$ cat src/rtl/aes128_req_scheduler_pkg.sv
// aes128_req_scheduler_pkg: shared types and constants for the AES-128 request scheduler
package aes128_req_scheduler_pkg;
    localparam int NR_128 = 10;
    localparam int AES_W  = 128;
    typedef enum logic [1:0] {OP_NOP = 2'd0, OP_INIT = 2'd1, OP_MID = 2'd2, OP_FINAL = 2'd3} aes_op_e;
    typedef enum logic [1:0] {IDLE = 2'd0, INIT = 2'd1, ROUND = 2'd2, DONE = 2'd3} sched_state_e;
endpackage

$ cat src/rtl/aes128_req_scheduler_arb.sv
// aes_rr_arbiter: picks the first requester after the pointer, wrapping, as one-hot and index
module aes_rr_arbiter #(
    parameter int NREQ = 4,
    parameter int IDW  = $clog2(NREQ)
) (
    input  logic [NREQ-1:0] req_i,
    input  logic [IDW-1:0]  ptr_i,
    output logic [NREQ-1:0] gnt_o,
    output logic [IDW-1:0]  idx_o,
    output logic            valid_o
);
    logic [IDW-1:0] j;
    // Scan farthest-to-nearest so the nearest valid requester after the pointer wins
    always_comb begin
        gnt_o   = '0;
        idx_o   = '0;
        valid_o = 1'b0;
        j       = '0;
        for (int i = NREQ; i >= 1; i--) begin
            j = IDW'((int'(ptr_i) + i) % NREQ);
            if (req_i[j]) begin
                gnt_o   = NREQ'(1) << j;
                idx_o   = j;
                valid_o = 1'b1;
            end
        end
    end
endmodule

$ cat src/rtl/aes128_req_scheduler.sv
// aes128_req_scheduler: round-robin sharing of one iterative AES-128 round datapath
module aes128_req_scheduler
    import aes128_req_scheduler_pkg::*;
#(
    parameter int NREQ = 4,
    parameter int NR   = NR_128,
    parameter int IDW  = $clog2(NREQ)
) (
    input  logic                        clk,
    input  logic                        rst_n,
    input  logic [NREQ-1:0]             req_valid,
    output logic [NREQ-1:0]             req_ready,
    input  logic [NREQ-1:0][AES_W-1:0]  req_text,
    input  logic [NREQ-1:0][AES_W-1:0]  req_key,
    output logic [1:0]                  dp_op,
    output logic [3:0]                  dp_rnd,
    output logic [AES_W-1:0]            dp_state,
    output logic [AES_W-1:0]            dp_key,
    input  logic [AES_W-1:0]            dp_state_nxt,
    input  logic [AES_W-1:0]            dp_key_nxt,
    output logic                        rsp_valid,
    input  logic                        rsp_ready,
    output logic [IDW-1:0]              rsp_id,
    output logic [AES_W-1:0]            rsp_text,
    output logic                        busy
);
    sched_state_e     state_q;
    aes_op_e          op_q;
    logic [AES_W-1:0] st_q, key_q;
    logic [3:0]       rnd_q;
    logic [IDW-1:0]   id_q, ptr_q;
    logic             rsp_valid_q, busy_q;
    logic [NREQ-1:0]  arb_gnt;
    logic [IDW-1:0]   arb_idx;
    logic             arb_valid;

    aes_rr_arbiter #(.NREQ(NREQ), .IDW(IDW)) u_arb (
        .req_i   (req_valid),
        .ptr_i   (ptr_q),
        .gnt_o   (arb_gnt),
        .idx_o   (arb_idx),
        .valid_o (arb_valid)
    );

    assign req_ready = (state_q == IDLE && rst_n) ? arb_gnt : '0;
    assign dp_op     = op_q;
    assign dp_rnd    = rnd_q;
    assign dp_state  = st_q;
    assign dp_key    = key_q;
    assign rsp_valid = rsp_valid_q;
    assign rsp_id    = id_q;
    assign rsp_text  = st_q;
    assign busy      = busy_q;

    // Scheduler FSM: grant, INIT round, NR rounds, then hold the response until accepted
    always_ff @(posedge clk) begin
        if (!rst_n) begin
            state_q     <= IDLE;
            op_q        <= OP_NOP;
            st_q        <= '0;
            key_q       <= '0;
            rnd_q       <= '0;
            id_q        <= '0;
            ptr_q       <= IDW'(NREQ - 1);
            rsp_valid_q <= 1'b0;
            busy_q      <= 1'b0;
        end else begin
            case (state_q)
                IDLE: if (arb_valid) begin
                    st_q    <= req_text[arb_idx];
                    key_q   <= req_key[arb_idx];
                    id_q    <= arb_idx;
                    ptr_q   <= arb_idx;
                    op_q    <= OP_INIT;
                    busy_q  <= 1'b1;
                    state_q <= INIT;
                end
                INIT: begin
                    st_q    <= dp_state_nxt;
                    key_q   <= dp_key_nxt;
                    rnd_q   <= 4'd1;
                    op_q    <= (NR == 1) ? OP_FINAL : OP_MID;
                    state_q <= ROUND;
                end
                ROUND: begin
                    st_q  <= dp_state_nxt;
                    key_q <= dp_key_nxt;
                    if (rnd_q == 4'(NR)) begin
                        rnd_q       <= '0;
                        op_q        <= OP_NOP;
                        rsp_valid_q <= 1'b1;
                        state_q     <= DONE;
                    end else begin
                        rnd_q <= rnd_q + 4'd1;
                        op_q  <= (rnd_q + 4'd1 == 4'(NR)) ? OP_FINAL : OP_MID;
                    end
                end
                DONE: if (rsp_ready) begin
                    rsp_valid_q <= 1'b0;
                    busy_q      <= 1'b0;
                    state_q     <= IDLE;
                end
                default: state_q <= IDLE;
            endcase
        end
    end
endmodule

$ cat config.mk
export PLATFORM = asap7
export DESIGN_NAME = aes128_req_scheduler
export DESIGN_NICKNAME = d
export VERILOG_FILES = /design/src/rtl/aes128_req_scheduler_pkg.sv /design/src/rtl/aes128_req_scheduler_arb.sv /design/src/rtl/aes128_req_scheduler.sv
export SDC_FILE = /design/constraint.sdc
export NUM_CORES = 1
export LEC_CHECK = 0
export BUFFER_PORTS_ARGS = -buffer_cell BUFx4_ASAP7_75t_R
export CAP_MARGIN = 20
export CORE_AREA = 3 3 53.8 54
export CORNER = BC
export DETAILED_ROUTE_END_ITERATION = 12
export DIE_AREA = 0 0 56.8 57
export GPL_ROUTABILITY_DRIVEN = 0
export RECOVER_POWER = 100
export SLEW_MARGIN = 20
export SYNTH_ARGS = -nofsm -noshare
export SYNTH_HDL_FRONTEND = slang
export SYNTH_SLANG_ARGS = --single-unit
$ cat constraint.sdc
# times in ps, capacitances in fF
create_clock -name clk -period 425 [get_ports clk]
set_input_delay 21.25 -clock clk [delete_from_list [all_inputs] [get_ports clk]]
set_output_delay 21.25 -clock clk [all_outputs]
set_load 5 [all_outputs]
# Yosys cells after proc, flatten, opt, wreduce, memory -nomap -nowiden

Index checks and enable logic that the tools add are counted.

$add $sub $neg: 5
Order comparisons: 5
Equal/unequal tests: 8
Shift-type cells: 4
Mux-type cells: 43
Reductions and logical operators: 14

Operator list:

| operator            | count |
|---|---|
| $bmux 128 s2        | 2 |
| $mux 128            | 4 |
| $pmux 128 s2        | 2 |
| $mux 4              | 6 |
| $mux 2              | 8 |
| $shl 1x2->4 const A | 4 |
| $lt 2x3->1 const B  | 5 |
| $mux 1              | 12 |
| $reduce_and 3->1    | 3 |
| $bmux 1 s2          | 4 |
| $eq 4x4->1 const B  | 2 |
| $pmux 2 s4          | 1 |
| $pmux 4 s2          | 1 |
| $reduce_bool 2->1   | 4 |
| $ne 2x2->1 const B  | 3 |
| $pmux 2 s3          | 1 |
| $reduce_and 2->1    | 3 |
| $add 2x1->2 const B | 2 |
| $add 2x2->2 const B | 2 |
| $add 4x1->4 const B | 1 |
| $eq 2x2->1 const B  | 2 |
| $pmux 1 s2          | 2 |
| $reduce_bool 3->1   | 1 |
| $eq 2x1->1 const B  | 1 |
| other kinds (3)     | 3 |

Flip-flop bits (word level): 270
Bits of input ports: 1287
Output and inout port bits: 398
Logic and storage cells: 88

# Longest topological paths before layout

Gate-level depths: netlist (run 1).

Depth in word-level cells: 11
Gate-level depth with buffers: 9
Gate-level depth less buffers: 6

# By module

Synthesis (run 1) repeated with hierarchy kept, for this count alone.

Cell total of the unflattened synthesis: 2854
Area, all modules: 322.014 um^2

Modules (own cells, without submodules):

| module               | times used | cells each | area an instance (um^2) | seq. area each (um^2) |
|---|---|---|---|---|
| aes128_req_scheduler | 1          | 2821       | 318.733                 | 78.732 |
| aes_rr_arbiter       | 1          | 33         | 3.280                   | 0.000 |

# Worst setup path after synthesis (run 1)

No wires, ideal clock.

Path kind: register -> register
Start point: register ptr_q[0]
End point: register st_q[37], in the netlist dp_state[37]
Setup time: 10.1 ps
Data arrival time: 213.6 ps
Required time: 414.9 ps
Slack: 201.3 ps
Cell stages (with the launch flop): 10
Path buffers: 3
Period minus slack after synthesis: 223.7 ps
Path through: DFFHQNx1 > BUFx6f > AO21x2 > NOR2x1 > OR3x1 > BUFx6f > BUFx4f > AO32x1 > AO221x1 > OA211x2

Longest elaborated chain between the ends: 11
Elaborated cells on any way between the ends: 26
Classes of those cells: add/sub: 4; eq/ne: 1; mux: 20; reduce/logical: 1

Ends and longest elaborated chain:

| item                           | line                           | RTL |
|---|---|---|
| start, declared                | aes128_req_scheduler.sv:31     | `logic [IDW-1:0] id_q, ptr_q;` |
| start signal, assigned         | aes128_req_scheduler.sv:64     | `ptr_q <= IDW'(NREQ - 1);` |
| start signal, assigned         | aes128_req_scheduler.sv:73     | `ptr_q <= arb_idx;` |
| $add 2x1->2                    | aes128_req_scheduler_arb.sv:20 | `j = IDW'((int'(ptr_i) + i) % NREQ);` |
| $bmux 1 s2                     | aes128_req_scheduler_arb.sv:21 | `if (req_i[j]) begin` |
| $mux 1 (not written as such)   | aes128_req_scheduler_arb.sv:21 |  |
| $mux 2 (4 in a row)            | aes128_req_scheduler_arb.sv:21 |  |
| $bmux 128 s2                   | aes128_req_scheduler.sv:70     | `st_q <= req_text[arb_idx];` |
| $mux 128 (not written as such) | aes128_req_scheduler.sv:70     |  |
| $mux 128                       | aes128_req_scheduler.sv:69     | `IDLE: if (arb_valid) begin` |
| $pmux 128 s2                   | aes128_req_scheduler.sv:68     | `case (state_q)` |
| end signal, assigned           | aes128_req_scheduler.sv:70     |  |
| end signal, assigned           | aes128_req_scheduler.sv:79     | `st_q <= dp_state_nxt;` |
| end signal, assigned           | aes128_req_scheduler.sv:86     | `st_q <= dp_state_nxt;` |
| end, declared                  | aes128_req_scheduler.sv:29     | `logic [AES_W-1:0] st_q, key_q;` |

Parallel ways exist; a longest one is shown, timed or not. The select of a mux whose other input is x is not followed.
A chain may end at the register's enable or synchronous reset.

# Final worst setup path (run 1)

Start point: register ptr_q[0]
End point: register key_q[96], in the netlist dp_key[96]

Longest elaborated chain between the ends: 11
Elaborated cells on any way between the ends: 26
Classes of those cells: add/sub: 4; eq/ne: 1; mux: 20; reduce/logical: 1

Ends and longest elaborated chain:

| item                           | line                           | RTL |
|---|---|---|
| $add 2x1->2                    | aes128_req_scheduler_arb.sv:20 |  |
| $bmux 1 s2                     | aes128_req_scheduler_arb.sv:21 |  |
| $mux 1 (not written as such)   | aes128_req_scheduler_arb.sv:21 |  |
| $mux 2 (4 in a row)            | aes128_req_scheduler_arb.sv:21 |  |
| $bmux 128 s2                   | aes128_req_scheduler.sv:71     | `key_q <= req_key[arb_idx];` |
| $mux 128 (not written as such) | aes128_req_scheduler.sv:71     |  |
| $mux 128                       | aes128_req_scheduler.sv:69     |  |
| $pmux 128 s2                   | aes128_req_scheduler.sv:68     |  |
| end signal, assigned           | aes128_req_scheduler.sv:71     |  |
| end signal, assigned           | aes128_req_scheduler.sv:80     | `key_q <= dp_key_nxt;` |
| end signal, assigned           | aes128_req_scheduler.sv:87     | `key_q <= dp_key_nxt;` |
| end, declared                  | aes128_req_scheduler.sv:29     |  |

Parallel ways exist; a longest one is shown, timed or not. The select of a mux whose other input is x is not followed.

==> impl_metrics.toml, run 1 <==
[clock_tree]
cts.sinks = 270
numCtsBuffers = 20
insertion_delay_ps = 78
cts_root_buf = "BUFx16f"
clkSlewWorstSetupHoldPaths_ps = 24
h-tree-depth = 1
cts_tree = "built"
clk_path_buf_depth = 3

[cells_and_area]
final_cells = 6566
layout-drive-gt1-share_pct = 68.77
fin_area_um2 = 656.1
insertedDiodeCount = 0
area_growth_pct = 64.48
final_cell_mix = "BUFx4, BUFx2, OA21x2, AO221x1, INVx1"
nets = 7276
fillCellCount = 11316
layout_commonest_cell = "BUFx4"

[power]
p_per_area_nw_per_um2 = 11820
ir_drop_mv = 3.989
power_leakage_nw = 406.3

[synth]
synthCells = 3550
synthXorXnorAreaFrac_pct = 0.08041
synth_area_um2 = 398.9
synth_simple_gate_area_share_pct = 12.33
synth_compound_area_share_pct = 53.38
ys_seq_elements = 270
yosysSeqAreaShare_pct = 19.74
syn_area_per_cell_um2 = 0.1124
synth_cell_types = 32
synth.top_cell.area_share_pct = 19.74
synth_fp_nets = 4837
synth_comb_area_leader = "compound AO/OA/AOI/OAI gates"
synthAdderAreaFrac_pct = 0.03290
synth_area_leaders = "DFFHQNx1, AO221x1, OA21x2, BUFx2, OA211x2"
yosysWarnings = 1
synth_top_area_cell = "DFFHQNx1"

[critical_path]
crit_path_end = "dp_key[96]$_SDFFE_PN0P_"
cp.required_ps = 485
ff2ff_setup_slack_ps = 10
rr_endpoint = "dp_key[96]$_SDFFE_PN0P_"
path_class = "reg -> reg"
cp.arrival_ps = 475
critPathLaunch = "ptr_q[0]$_SDFFE_PN1P_"
critPathLaunchType = "register"
r2r_cells = 10
critPathMaxFanout = 29
worstReg2RegStart = "ptr_q[0]$_SDFFE_PN1P_"
endpoint_kind = "register"

[run_status]
violations = "hold timing"
status = "complete, but fails checks"

[sta]
fin_tns_setup_ps = 0
period_share_pct = 97.68
rsz0062_at_grt = "no"
finClkSkew_ps = 16.64
tightest_slew_ps = 289.4
relSlewSlack_pct = 9.556
fmax_mhz = 2409
setup_viol = 0
setup_slack_ps = 9.881
slew_viol_final = 0
hold_violations = 2
fin_crit_ps = 415.1
hold_ws_ps = -0.1612

[floorplanning]
core_area_um2 = 2577
num_rows = 188
dieArea_um2 = 3238
die_w_um = 56.80
io_pins = 1685
fp.dieH_um = 57
start_util_pct = 15.48

[place]
port_buffers = 1684
place_area_um2 = 558.6
pre_cts_slack_ps = 70.98
dp_hpwl_mm = 30.90
dp_cells = 5343

[drt]
ant_nets = 0
drc = 0
drt-pass1-iter-count = 8
drt_iter0_drc = 2694
viasPerCell = 8.773
vias = 57605
wl_m3_mm = 14.66
postRouteWirelength_mm = 37.36
wl_per_cell_um = 5.689
wl_m4_mm = 8.423
drt-m2-wl_mm = 10.11

[min_path]
hold_path_class = "in -> reg"

[grt]
grt_pass1_wl_mm = 46.04
grt_max_degree = 83
grt_pass1_vias = 47913
overflow = 0
grtUsageTotal_pct = 12.93

[run]
drv_cap = 0
cell usage after synthesis (all sizes together):
library cell    n
AO221         512
DFFHQN        270
AND3          263
XNOR2           1
BUF           617
MAJ             1
OA21          519
OR4             3
XOR2            1
OAI21           2
NOR3            1
AOI211          2
OA211         261
AO22            3
AND4            4
AND5            1
AO21          265
OA31            1
OR3             5
AOI22           1
NAND2           8
OR2           259
AND2            8
NOR2            7
AOI21           3
INV           275
AO32          257
routing by layer:
| metal | vias to the layer above | global-route usage [%] | part of all wire (%) |
|---|---|---|---|
| M7 | - | 0.04047 | 0.043 |
| M6 | 42 | 0.3128 | 0.35 |
| M5 | 97 | 8.200 | 11 |
| M4 | 1611 | 11.87 | 23 |
| M3 | 7833 | 21.94 | 39 |
| M2 | 29459 | 22.46 | 27 |
| M1 | 18563 | - | - |
report_power, final:
group	switching (W)	internal (W)	total [W]	leakage [nW]
logic	0.00257	0.00260	0.00517	352
clock network	0.000459	0.000757	0.00122	11.2
registers	0.0000672	0.00130	0.00137	43.1
flip-flops by register name (all words and copies together), names as in the netlist:
| name | cells |
|---|---|
| rsp_id | 2 |
| dp_state | 128 |
| state_q | 2 |
| dp_op | 2 |
| rsp_valid | 1 |
| ptr_q | 2 |
| dp_key | 128 |
| busy | 1 |
| dp_rnd | 4 |
through the flow:
step,total power (W),util (%),hold WS (ps)
finish,0.007756,25.46,-0.1612
global route,0.007924,25.46,0.02941
CTS,0.007685,25.16,-21.72
detailed placement,0.005921,21.68,40.35
global placement,0.005912,21.68,40.79
floorplan,0.004341,-,39.14
timing repair:
item | 4_1_cts | 5_1_grt
cloned | 0 | 0
setup buffers | 0 | 9
gates resized for setup | 1 | 1
setup endpoints to repair | 1 | 2
hold endpoints to repair | 261 | 96
hold buffers | 1078 | 99
pin swaps | 0 | 1
final cells by class:
| cell class | instances | area [µm²] | area share (%) |
|---|---|---|---|
| clock buffer | 30 | 10.67 | 1.627 |
| clock inverter | 3 | 0.3208 | 0.04889 |
| inverter | 275 | 12.03 | 1.833 |
| multi-input combinational | 2388 | 262.9 | 40.07 |
| sequential | 270 | 78.79 | 12.01 |
| tap | 566 | 16.50 | 2.516 |
| timing repair buffer | 3034 | 274.9 | 41.90 |
kinds of logic after synthesis:
kind of cell,count (synthesis)
AO/OA/AOI/OAI,1826
XOR/XNOR,2
AND/OR/NAND/NOR,559
adder cells (fa/ha/maj),1
buffers and inverters,892
flip-flops,270
worst max-delay path, cell delays in order (launching register included):
cell and delay, ps:
DFFHQNx1 63, AO22x1 27, NAND2x1 28, OA211x2 56
BUFx6f 24, BUFx6f 31, BUFx2 41, AO221x1 30
BUFx2 15, OA211x2 21, BUFx2 14
how the worst min path moves through the flow:
stage | start | endpoint | cells past startpoint
4_1_cts | req_key[400] | dp_key[16]$_SDFFE_PN0P_ | 4
3_5_place_dp | rsp_id[0]$_SDFFE_PN0P_ | rsp_id[0]$_SDFFE_PN0P_ | 1
2_1_floorplan | rsp_id[0]$_SDFFE_PN0P_ | rsp_id[0]$_SDFFE_PN0P_ | 1
3_3_place_gp | rsp_id[0]$_SDFFE_PN0P_ | rsp_id[0]$_SDFFE_PN0P_ | 1
6_report | req_text[332] | dp_state[76]$_SDFFE_PN0P_ | 4
5_1_grt | req_text[153] | dp_state[25]$_SDFFE_PN0P_ | 4
(Power assumes the default switching activity.)
==> run 2: changes to the inputs <==
--- a/config.mk
+++ b/config.mk
@@ -13,6 +13,7 @@
 export DIE_AREA = 0 0 56.8 57
 export GPL_ROUTABILITY_DRIVEN = 0
 export RECOVER_POWER = 100
+export SETUP_SLACK_MARGIN = 10.0
 export SLEW_MARGIN = 20
 export SYNTH_ARGS = -nofsm -noshare
 export SYNTH_HDL_FRONTEND = slang
==> run 2 against run 1 <==
  * The run now ends clean
  * Critical path depth stayed put
  * Clock power hardly changed
  * Setup slack better by 5.8 ps
  * Global-route usage stayed put
  * Cell count hardly changed
  * Register-to-register slack better by 6 ps
  * Via count hardly changed
  * Count of clock-buffer cells in the layout stayed put
  * Total power hardly changed
  * Sequential power hardly changed
  * Routed wire length hardly changed
  * Highest routed layer unchanged
==> impl_metrics.toml, run 2 (synthesized netlist as in run 1, its figures left out) <==
[run_status]
status = "finished clean"

[drt]
postRouteWirelength_mm = 37.35
drc = 0
wl_per_cell_um = 5.687
vias = 57571
drt-pass1-iter-count = 7
viasPerCell = 8.765
drt_iter0_drc = 2811
ant_nets = 0

[clock_tree]
h-tree-depth = 1
insertion_delay_ps = 78
clk_path_buf_depth = 3
clkSlewWorstSetupHoldPaths_ps = 16
cts_tree = "built"
cts.sinks = 270
numCtsBuffers = 20
cts_root_buf = "BUFx16f"

[critical_path]
critPathMaxFanout = 29
path_class = "reg -> reg"
cp.arrival_ps = 469
cp.required_ps = 485
path_cells = "AO22x1, NAND2x1, OA211x2, BUFx6f, BUFx6f, BUFx3, AO221x1, BUFx2, OA211x2, BUFx2"
critPathSlowestCell = "DFFHQNx1"
slowest_delay_ps = 63
endpoint_kind = "register"
critPathLaunchType = "register"

[sta]
finClkSkew_ps = 15.85
relSlewSlack_pct = 14.49
tightest_slew_ps = 273.6
setup_viol = 0
slew_viol_final = 0
rsz0062_at_grt = "no"
hold_violations = 0
fmax_mhz = 2443
hold_ws_ps = 3.794
period_share_pct = 96.31
fin_tns_setup_ps = 0
fin_crit_ps = 409.3

[power]
p_per_area_nw_per_um2 = 11820
ir_drop_mv = 3.985
power_leakage_nw = 406.5

[cells_and_area]
seq_area_um2 = 78.73
layout_commonest_cell = "BUFx4"
multi_input_area_um2 = 262.9
nets = 7278
layout-drive-gt1-share_pct = 68.73
fin_area_um2 = 656.3
final_cells = 6568
fillCellCount = 11314
final_cell_mix = "BUFx4, BUFx2, OA21x2, AO221x1, INVx1"
insertedDiodeCount = 0
area_growth_pct = 64.54

[grt]
grt_pass1_wl_mm = 46.04
grt_pass1_vias = 47913
grt_max_degree = 83
overflow = 0
grtUsageTotal_pct = 12.93

[place]
dp_hpwl_mm = 30.90
dp_cells = 5343
place_area_um2 = 558.6
port_buffers = 1684

[floorplanning]
start_util_pct = 15.48
dieArea_um2 = 3238
die_w_um = 56.80
fp.dieH_um = 57
io_pins = 1685
num_rows = 188
core_area_um2 = 2577

[min_path]
hold_path_class = "in -> reg"

[run]
drv_cap = 0
-- run 2: critical path, delay by kind of cell (launching register included) --
family	cells	cell delay, ps
compound gates	4	134
buf+inv	5	118
flops	1	62
simple gates	1	29
-- run 2: cell type report --
type,count,area share (%)
Clock buffer,30,1.626
Multi-Input combinational cell,2388,40.06
Inverter,275,1.833
Clock inverter,3,0.04887
Tap cell,566,2.515
Timing Repair Buffer,3036,41.92
Sequential cell,270,12.00
-- run 2: path summary, 6_finish.rpt --
kind | from | end | slack, ps | cells past startpoint
setup reg to reg | ptr_q[0]$_SDFFE_PN1P_ | dp_key[96]$_SDFFE_PN0P_ | 16 | 10
hold reg to reg | rsp_id[0]$_SDFFE_PN0P_ | rsp_id[0]$_SDFFE_PN0P_ | 41 | 1
hold / removal | req_text[54] | dp_state[54]$_SDFFE_PN0P_ | 4 | 4
setup / recovery | ptr_q[0]$_SDFFE_PN1P_ | dp_key[96]$_SDFFE_PN0P_ | 16 | 10
-- run 2: repair_timing --
item                                    4_1_cts  5_1_grt
hold buffers                               1078       99
endpoints found under the setup margin        2        2
endpoints found under the hold margin       261       96
pin swaps                                     0        1
gates resized for setup                       1        5
setup buffers                                 0       11
-- run 2: routing by layer --
layer	up-vias	routed length, µm	track usage (%)
M1	18567	-	-
M5	94	4014	8.200
M7	-	18	0.04047
M3	7735	14660	21.94
M4	1577	8360	11.87
M6	48	118	0.3128
M2	29550	10180	22.46
-- run 2: through the flow --
stage,worst slack [ps],power [W],utilization (%)
after CTS,16.25,0.007685,25.16
after global routing,10.50,0.007927,25.47
final,15.69,0.007758,25.47
after detailed placement,70.98,0.005921,21.68
after global placement,75.73,0.005912,21.68
after floorplan,201.3,0.004341,-
-- run 2: report_power, final --
part	total (W)	internal, W	switching [W]
logic	0.00517	0.00260	0.00257
clock network	0.00122	0.000756	0.000460
registers	0.00137	0.00130	0.0000671
total	0.00776	0.00466	0.00310
==> run 3: changes to the inputs <==
--- a/config.mk
+++ b/config.mk
@@ -13,6 +13,7 @@
 export DIE_AREA = 0 0 56.8 57
 export GPL_ROUTABILITY_DRIVEN = 0
 export RECOVER_POWER = 100
+export REMOVE_ABC_BUFFERS = 1
 export SETUP_SLACK_MARGIN = 10.0
 export SLEW_MARGIN = 20
 export SYNTH_ARGS = -nofsm -noshare
==> run 3 against run 2 <==
  * Critical path depth is 1 lower
  * Setup slack improved by 3.2 ps
  * Maximum frequency up 0.79%
  * Sequential cell count unchanged
  * Total power shrank 1.5%
  * Highest routed layer unchanged
==> impl_metrics.toml, run 3 (synthesized netlist as in run 1, its figures left out) <==
[drt]
drt_iter0_drc = 2410
drt-m2-wl_mm = 9.213
wl_m4_mm = 7.514
ant_nets = 0
wl_m3_mm = 13.57
drc = 0
wl_per_cell_um = 5.195
vias = 56349
viasPerCell = 8.586
drt-pass1-iter-count = 5
postRouteWirelength_mm = 34.10

[min_path]
hold_depth = 4
holdPathEnd = "dp_state[43]$_SDFFE_PN0P_"
worstHoldStart = "req_text[427]"
hold_path_class = "in -> reg"

[critical_path]
r2r_cells = 9
worstReg2RegStart = "state_q[0]$_SDFFE_PN0P_"
rr_endpoint = "dp_state[14]$_SDFFE_PN0P_"
ff2ff_setup_slack_ps = 19
endpoint_kind = "register"
path_class = "reg -> reg"
cp.arrival_ps = 481
critPathMaxFanout = 63
critPathLaunchType = "register"
cp.required_ps = 500

[sta]
hold_violations = 0
setup_viol = 0
period_share_pct = 95.55
hold_ws_ps = 3.198
rsz0062_at_grt = "no"
finClkSkew_ps = 6.643
tightest_slew_ps = 294.7
fin_tns_setup_ps = 0
fin_crit_ps = 406.1
fmax_mhz = 2462
relSlewSlack_pct = 7.908
slew_viol_final = 0

[cells_and_area]
layout-drive-gt1-share_pct = 68.73
final_cells = 6563
insertedDiodeCount = 0
layout_commonest_cell = "BUFx4"
fin_area_um2 = 656.8
final_cell_mix = "BUFx4, BUFx2, OA21x2, AO221x1, INVx1"
nets = 7270
area_growth_pct = 64.67

[run]
drv_cap = 0

[grt]
overflow = 0
grtUsageTotal_pct = 11.80
grt_pass1_wl_mm = 42.79
grt_max_degree = 82
grt_pass1_vias = 47509

[clock_tree]
clkSlewWorstSetupHoldPaths_ps = 15
insertion_delay_ps = 71
cts_tree = "built"
cts_root_buf = "BUFx16f"
cts.repair.resized = 0
clk_path_buf_depth = 3
cts.sinks = 270
numCtsBuffers = 20
h-tree-depth = 1

[place]
dp_hpwl_mm = 27.76
port_buffers = 1684
place_area_um2 = 561.0
dp_cells = 5364

[power]
power_leakage_nw = 407.0
ir_drop_mv = 4.726
p_per_area_nw_per_um2 = 11630

[floorplanning]
start_util_pct = 15.48
core_area_um2 = 2577
fp.dieH_um = 57
num_rows = 188
io_pins = 1685
dieArea_um2 = 3238
die_w_um = 56.80

[run_status]
status = "finished clean"
## run 3: cell types whose count changed in the layout (fill, tap and decap cells not counted), sizes merged
| cell | before | now |
|---|---|---|
| BUF | 3066 | 3058 |
| INV | 278 | 279 |
| CKINVDC | 0 | 2 |
## run 3: routing by layer
| layer | up-vias | part of all wire (%) | GRT usage (%) |
|---|---|---|---|
| M1 | 18555 | - | - |
| M7 | - | 0.0059 | 0 |
| M3 | 7297 | 40 | 20.24 |
| M6 | 32 | 0.49 | 0.4626 |
| M2 | 28978 | 27 | 20.50 |
| M4 | 1415 | 22 | 10.57 |
| M5 | 72 | 11 | 7.410 |
## run 3: power by group
part | internal, W | total (W) | switching (W)
combinational | 0.00257 | 0.00503 | 0.00245
sequential | 0.00131 | 0.00137 | 0.0000682
clock | 0.000758 | 0.00124 | 0.000482
## run 3: timing repair
action	CTS	global route
endpoints found under the hold margin	261	76
hold buffers	1083	77
setup buffers	0	0
## run 3: cell type report
class / instances / area [µm²]
clock buffers: 30 / 10.63
clock inverters: 6 / 1.021
fillers: 11281 / 1920
inverters: 275 / 12.03
multi-input cells: 2388 / 262.7
flip-flops and latches: 270 / 78.79
well taps: 566 / 16.50
repair buffers: 3028 / 275.1
## run 3: worst max path at each step
stage / slack (ps) / depth (start not counted) / start / end
after global placement: 80 / 6 / state_q[0]$_SDFFE_PN0P_ / dp_key[60]$_SDFFE_PN0P_
after CTS: 54 / 8 / state_q[0]$_SDFFE_PN0P_ / dp_key[72]$_SDFFE_PN0P_
after global routing: 14 / 8 / ptr_q[1]$_SDFFE_PN1P_ / dp_state[99]$_SDFFE_PN0P_
after floorplan: -1149 / 4 / state_q[1]$_SDFFE_PN0P_ / dp_state[44]$_SDFFE_PN0P_
after detailed placement: 80 / 6 / state_q[0]$_SDFFE_PN0P_ / dp_key[45]$_SDFFE_PN0P_
final: 19 / 9 / state_q[0]$_SDFFE_PN0P_ / dp_state[14]$_SDFFE_PN0P_
## run 3: through the flow
step           power [W]  setup slack, ps  util [%]
2_1_floorplan   0.004739            -1149         -
3_3_place_gp    0.005829            79.54     21.75
3_5_place_dp    0.005841            80.40     21.77
4_1_cts         0.007602            53.74     25.29
5_1_grt         0.007823            13.92     25.49
6_report        0.007638            18.91     25.49
## run 3: critical path, cell delays in order (launching register included)
cell and delay, ps:
DFFHQNx3 68, AND2x2 57, BUFx6f 32, AO32x1 66, AO221x1 25, BUFx2 14, OA211x2 26, BUFx2 14
BUFx2 12, BUFx2 12
